--- config.mk ---
export PLATFORM = ihp-sg13g2
export DESIGN_NAME = dcm_lock_ctrl
export DESIGN_NICKNAME = d
export VERILOG_FILES = /design/src/rtl/dcm_lock_ctrl.sv
export SDC_FILE = /design/constraint.sdc
export NUM_CORES = 1
export LEC_CHECK = 0
export BUFFER_PORTS_ARGS = -buffer_cell sg13g2_buf_2
export CAP_MARGIN = 20
export CORE_MARGIN = 18
export CORE_UTILIZATION = 55
export DETAILED_ROUTE_END_ITERATION = 8
export GPL_ROUTABILITY_DRIVEN = 0
export PLACE_DENSITY = 0.78
export SYNTH_ARGS = -nofsm -noshare
export SYNTH_HDL_FRONTEND = slang
export SYNTH_SLANG_ARGS = --single-unit
--- constraint.sdc ---
create_clock -name fclk -period 1.6 [get_ports fclk]
set_input_delay 0.32 -clock fclk [delete_from_list [all_inputs] [get_ports fclk]]
set_output_delay 0.32 -clock fclk [all_outputs]
set_load 0.005 [all_outputs]
--- src/rtl/dcm_lock_ctrl.sv ---
// rtl/dcm_lock_ctrl.sv - DCM reset sequencer and lock supervisor for clk200
// Runs in the fclk domain; only ready releases downstream clk200 logic.
module dcm_lock_ctrl #(
  parameter int RST_CYCLES    = 4,
  parameter int LOCK_TIMEOUT  = 100000,
  parameter int STABLE_CYCLES = 1024,
  parameter int MAX_RETRIES   = 7
) (
  input  logic       fclk,
  input  logic       rst,
  input  logic       locked,
  input  logic       retry_req,
  output logic       dcm_rst,
  output logic       ready,
  output logic       fail,
  output logic       lock_lost,
  output logic [3:0] retry_cnt,
  output logic [7:0] relock_cnt,
  output logic [2:0] state
);

  localparam int CMAX_A = (RST_CYCLES > LOCK_TIMEOUT) ? RST_CYCLES : LOCK_TIMEOUT;
  localparam int CMAX   = (CMAX_A > STABLE_CYCLES) ? CMAX_A : STABLE_CYCLES;
  localparam int CW     = (CMAX > 1) ? $clog2(CMAX) : 1;

  localparam logic [CW-1:0] RST_LAST    = CW'(RST_CYCLES - 1);
  localparam logic [CW-1:0] TIMEOUT_LAST = CW'(LOCK_TIMEOUT - 1);
  localparam logic [CW-1:0] STABLE_LAST = CW'(STABLE_CYCLES - 1);
  localparam logic [3:0]    MAX_R       = 4'(MAX_RETRIES);

  typedef enum logic [2:0] {
    S_RESET     = 3'd0,
    S_WAIT_LOCK = 3'd1,
    S_STABLE    = 3'd2,
    S_RUN       = 3'd3,
    S_FAIL      = 3'd4
  } state_t;

  state_t        cur, nxt;
  logic          sync1, locked_s;
  logic [CW-1:0] cnt;
  logic          retry_inc, retry_clr, relock_ev;

  always_comb begin
    nxt       = cur;
    retry_inc = 1'b0;
    retry_clr = 1'b0;
    relock_ev = 1'b0;
    case (cur)
      S_RESET: if (cnt == RST_LAST) nxt = S_WAIT_LOCK;
      S_WAIT_LOCK: begin
        // a lock seen in the timeout cycle still wins
        if (locked_s) begin
          nxt = S_STABLE;
        end else if (cnt == TIMEOUT_LAST) begin
          retry_inc = 1'b1;
          nxt = (retry_cnt + 4'd1 == MAX_R) ? S_FAIL : S_RESET;
        end
      end
      S_STABLE: begin
        if (!locked_s) begin
          nxt = S_RESET;
        end else if (cnt == STABLE_LAST) begin
          nxt       = S_RUN;
          retry_clr = 1'b1;
        end
      end
      S_RUN: begin
        if (!locked_s) begin
          relock_ev = 1'b1;
          nxt       = S_RESET;
        end
      end
      S_FAIL: begin
        if (retry_req) begin
          retry_clr = 1'b1;
          nxt       = S_RESET;
        end
      end
      default: nxt = S_RESET;
    endcase
  end

  always_ff @(posedge fclk or posedge rst) begin
    if (rst) begin
      sync1      <= 1'b0;
      locked_s   <= 1'b0;
      cur        <= S_RESET;
      cnt        <= '0;
      retry_cnt  <= 4'd0;
      relock_cnt <= 8'd0;
      lock_lost  <= 1'b0;
      dcm_rst    <= 1'b1;
      ready      <= 1'b0;
      fail       <= 1'b0;
    end else begin
      sync1    <= locked;
      locked_s <= sync1;
      cur      <= nxt;
      // cnt may wrap in RUN/FAIL, where it is never compared
      cnt      <= (nxt != cur) ? '0 : cnt + CW'(1);
      if (retry_clr)      retry_cnt <= 4'd0;
      else if (retry_inc) retry_cnt <= retry_cnt + 4'd1;
      if (relock_ev) begin
        lock_lost <= 1'b1;
        if (relock_cnt != 8'hFF) relock_cnt <= relock_cnt + 8'd1;
      end
      dcm_rst <= (nxt == S_RESET) || (nxt == S_FAIL);
      ready   <= (nxt == S_RUN);
      fail    <= (nxt == S_FAIL);
    end
  end

  assign state = cur;

endmodule

After elaboration in Yosys (flattened, before gate mapping)
Index checks and enable logic that the tools add are counted.
Widths: inputs -> output; s select.

word-level totals
  logic and storage cells = 51
  register bits = 38
  input port bits = 4
  output and inout port bits = 19

cells by class
  mux-type cells = 21
  reductions and logical operators = 5
  $add $sub $neg = 3
  equality and inequality tests = 12

operators with widths
  kind                   count
  $mux 3                 8
  $add 17x1->17 const B  1
  $eq 17x10->1 const B   1
  $eq 17x17->1 const B   1
  $eq 17x2->1 const B    1
  $mux 17                1
  $pmux 3 s5             1
  $eq 3x2->1 const B     3
  $add 8x1->8 const B    1
  $mux 1                 8
  $mux 4                 2
  $ne 8x8->1 const B     1
  $eq 3x3->1 const B     2
  $logic_not 3->1        2
  $add 4x1->4 const B    1
  $eq 4x3->1 const B     1
  $eq 3x1->1 const B     1
  $ne 3x3->1             1
  $pmux 1 s2             1
  $reduce_and 2->1       1
  $reduce_bool 2->1      1
  $logic_or 1x1->1       1

Depth between registers and ports, before layout
  depth after elaboration = 8
  gate-level depth with buffers = 7
  depth with buffers taken out = 5

Least setup slack after synthesis
OpenSTA, ideal clock, no wires.

  path kind = flip-flop to flip-flop
  start = register cnt[2]
  end = register cnt[13]
  arrival = 1.223 ns
  data required time = 1.476 ns
  buffers on the path = 2
  setup time = 0.124 ns
  cell stages (with the launch flop) = 8
  period minus slack after synthesis = 1.347 ns
  setup slack = 0.253 ns
  path through = dfrbpq_1 > nand4_1 > nor4_2 > nand2_2 > a22oi_1 > buf_8 > buf_16 > a21oi_2

on the way
  word-level cells in the longest chain between the ends = 6
  elaborated cells on any way between the ends = 12
  classes of those cells = add/sub (1); eq/ne (4); mux (7)

RTL lines
  what                                                 RTL line  text
  start: declaration                                   41        logic [CW-1:0] cnt;
  start signal: assignment                             101       cnt <= (nxt != cur) ? '0 : cnt + CW'(1);
  $eq 17x10->1 / $eq 17x17->1 (equally long branches)  63, 55
  $mux 3, on equally long branches                     63, 55
  $mux 3, on equally long branches                     61, 53
  $pmux 3 s5                                           49        case (cur)
  $ne 3x3->1                                           101
  $mux 17 *                                            101

Mark *: on every way between the ends. The rest lies on a longest branch, timed or not.
A chain may end at the register's enable or synchronous reset.

Worst setup path after layout
  start = register cnt[0]
  end = register cnt[16]

Same word-level chain as after synthesis.

==> results.py <==
metrics = {
    "final_layout": {
        "final_common_cell": "dfrbpq_1",
        "final_cell_mix": "dfrbpq_1 (37), buf_2 (26), a21oi_1 (17), inv_1 (12), xor2_1 (12)",
        "area_growth_pct": 9.60,
        "nFillCells": 285,
        "drive_above_1_share_pct": 23.0,
        "nNetsFinal": 225,
        "antenna_cells": 0,
    },
    "timing": {
        "skew_ns": 0.00334,
        "maxSlewViolCount": 0,
        "max_freq_mhz": 671,
        "timing.hold.ws_ns": 0.184,
        "setup_ws_ns": 0.109,
        "setup_tns_ns": 0,
        "grt_setup_unrepaired": "false",
        "worst_pin_slew_ns": 0.334,
        "setup_violations": 0,
        "finalCriticalPeriod_ns": 1.49,
        "drv_fanout": 0,
        "hold_viol": 0,
        "max_slew_margin_pct": 86.7,
        "fin_crit_sh_pct": 93.2,
    },
    "critical_path": {
        "r2r_start": "cnt[0]",
        "startpoint_type": "register",
        "r2r_cells": 7,
        "path_class": "register to register",
        "crit_path_end_kind": "register",
        "critical_path_required_ns": 1.70,
        "critical_path_peak_fanout": 7,
        "reg2reg_slack_ns": 0.11,
        "reg2reg_to": "cnt[16]",
        "cp.arrival_ns": 1.59,
    },
    "clocking": {
        "root_buffer": "buf_4",
        "cts_buffers": 9,
        "cts_buffer_depth": 2,
        "cts_tree": "done",
        "insertion_delay_ns": 0.22,
        "postCtsHoldBufs": 0,
        "htree_levels": 3,
        "clkTransAtPathRegs_ns": 0.04,
        "cts-resized-gates": 0,
        "cts_num_sinks": 37,
        "postCtsSetupBuffers": 0,
    },
    "drt": {
        "antenna_left": 0,
        "drtIter0Drc": 92,
        "viasPerCell": 6.42,
        "drc": 0,
        "num_vias": 1425,
        "wl_per_cell_um": 23.9,
        "drtPass1Iterations": 4,
        "wl_mm": 5.32,
    },
    "floorplanning": {
        "die_w_um": 115,
        "top_level_ports": 23,
        "core_um2": 5910,
        "well_tap_count": 0,
        "die_h_um": 115,
        "die-area_um2": 13100,
        "rows": 20,
        "start_util_pct": 57.5,
    },
    "logic_synthesis": {
        "yosysWarnings": 1,
        "yosysSeqAreaShare_pct": 53.3,
        "ys_ff_latch": 37,
        "yosysUniqueCellTypes": 31,
        "avgSynthCellArea_um2": 18.8,
        "synth_area_um2": 3400,
        "netlist_instances": 181,
        "syn_nets": 185,
    },
    "grt": {
        "grt-ovfl-total": 0,
        "grt_pass1_vias": 1405,
        "grt_pass1_wl_mm": 8.52,
        "grt_usage_pct": 6.01,
        "antenna_found_initial": 0,
        "grt_max_degree": 9,
    },
    "place": {
        "place_hpwl_mm": 4.06,
        "place.port_buffers": 22,
        "place_ws_ns": 0.137,
    },
    "power": {
        "ir_drop_uv": 3960,
        "p_per_area_nw_per_um2": 591,
        "p_leak_nw": 159,
    },
    "hold_path": {
        "hold_depth": 1,
        "worstHoldStart": "locked",
        "whs_endpoint": "sync1",
        "hold_path_class": "input port to register",
    },
    "job": {
        "maxCapViolCount": 0,
    },
    "run_status": {
        "status": "complete, no violations",
    },
}
-- how the worst max path moves through the flow --
stage | from | end | slack [ns]
floorplan | cnt[2] | cnt[13] | 0.25
global placement | cnt[9] | cnt[16] | 0.20
detailed placement | cnt[2] | cnt[16] | 0.14
CTS | cnt[2] | cnt[16] | 0.11
global route | cnt[9] | cnt[16] | 0.02
finish | cnt[0] | cnt[16] | 0.11
-- power by group --
group	total [mW]	switching [mW]	internal (mW)
registers	1.46	0.0615	1.39
logic	0.340	0.201	0.139
clock network	0.408	0.197	0.211
-- routing by layer --
layer / track usage, % / up-vias / routed length [um]
Metal1: - / 747 / -
Metal2: 16.0 / 641 / 2930
Metal3: 8.81 / 37 / 2240
Metal4: 0.110 / 0 / 142
Metal5: 0 / - / 0
-- sequential cells by signal (all words and copies together), names as in the netlist --
signal,cells
relock_cnt,8
state,3
dcm_rst,1
ready,1
sync1,1
retry_cnt,4
cnt,17
locked_s,1
lock_lost,1
-- cell families after synthesis --
family	synth area share [%]
XOR/XNOR	8.96
buffers and inverters	4.80
flip-flops	53.3
AND/OR/NAND/NOR	21.6
AO/OA/AOI/OAI	11.4
-- synth_stat cells --
cell type	n	area, um2
nor4_1	3	32.7
nand2_2	1	10.9
inv_1	9	49.0
nor2b_1	4	36.3
or3_1	1	12.7
nand2b_1	2	18.1
nand3b_1	3	38.1
a22oi_1	1	10.8
nor3_2	1	16.3
nand4_1	10	109
nor3_1	5	45.4
xnor2_1	9	131
dfrbpq_1	37	1810
or3_2	2	29.0
and3_1	3	38.1
or4_1	2	29.0
buf_8	2	47.2
buf_16	1	45.4
nand3_1	9	81.6
a21o_1	1	12.7
and2_1	3	27.2
a21oi_1	17	154
nand2_1	11	79.8
nor4_2	2	43.5
a21oi_2	10	145
o21ai_1	7	63.5
buf_1	1	7.26
nor2_1	10	72.6
buf_4	1	14.5
xor2_1	12	174
and4_1	1	14.5
-- through the flow --
step	power (mW)	cell area (um2)	utilization, %	instances
2_1_floorplan	1.74	3400	-	181
3_3_place_gp	1.79	3580	60.6	210
3_5_place_dp	1.81	3580	60.6	210
4_1_cts	2.22	3730	63.0	222
5_1_grt	2.30	3730	63.0	222
6_report	2.20	3730	63.0	222
-- worst max-delay path, stage by stage (launching register included) --
cell	delay [ns]
dfrbpq_1	0.22
nand4_1	0.17
buf_1	0.17
nor3_2	0.12
a21oi_1	0.10
o21ai_1	0.29
buf_2	0.23
a21oi_1	0.08
-- area by class of cell --
| class | instances | area [um2] | area share [%] |
|---|---|---|---|
| clock buffers | 9 | 131 | 3.50 |
| flip-flops and latches | 37 | 1810 | 48.6 |
| multi-input cells | 130 | 1430 | 38.2 |
| clock inverters | 3 | 16.3 | 0.438 |
| inverters | 9 | 49.0 | 1.31 |
| repair buffers | 34 | 294 | 7.88 |
Note: power is estimated with default switching activity, not from simulation.
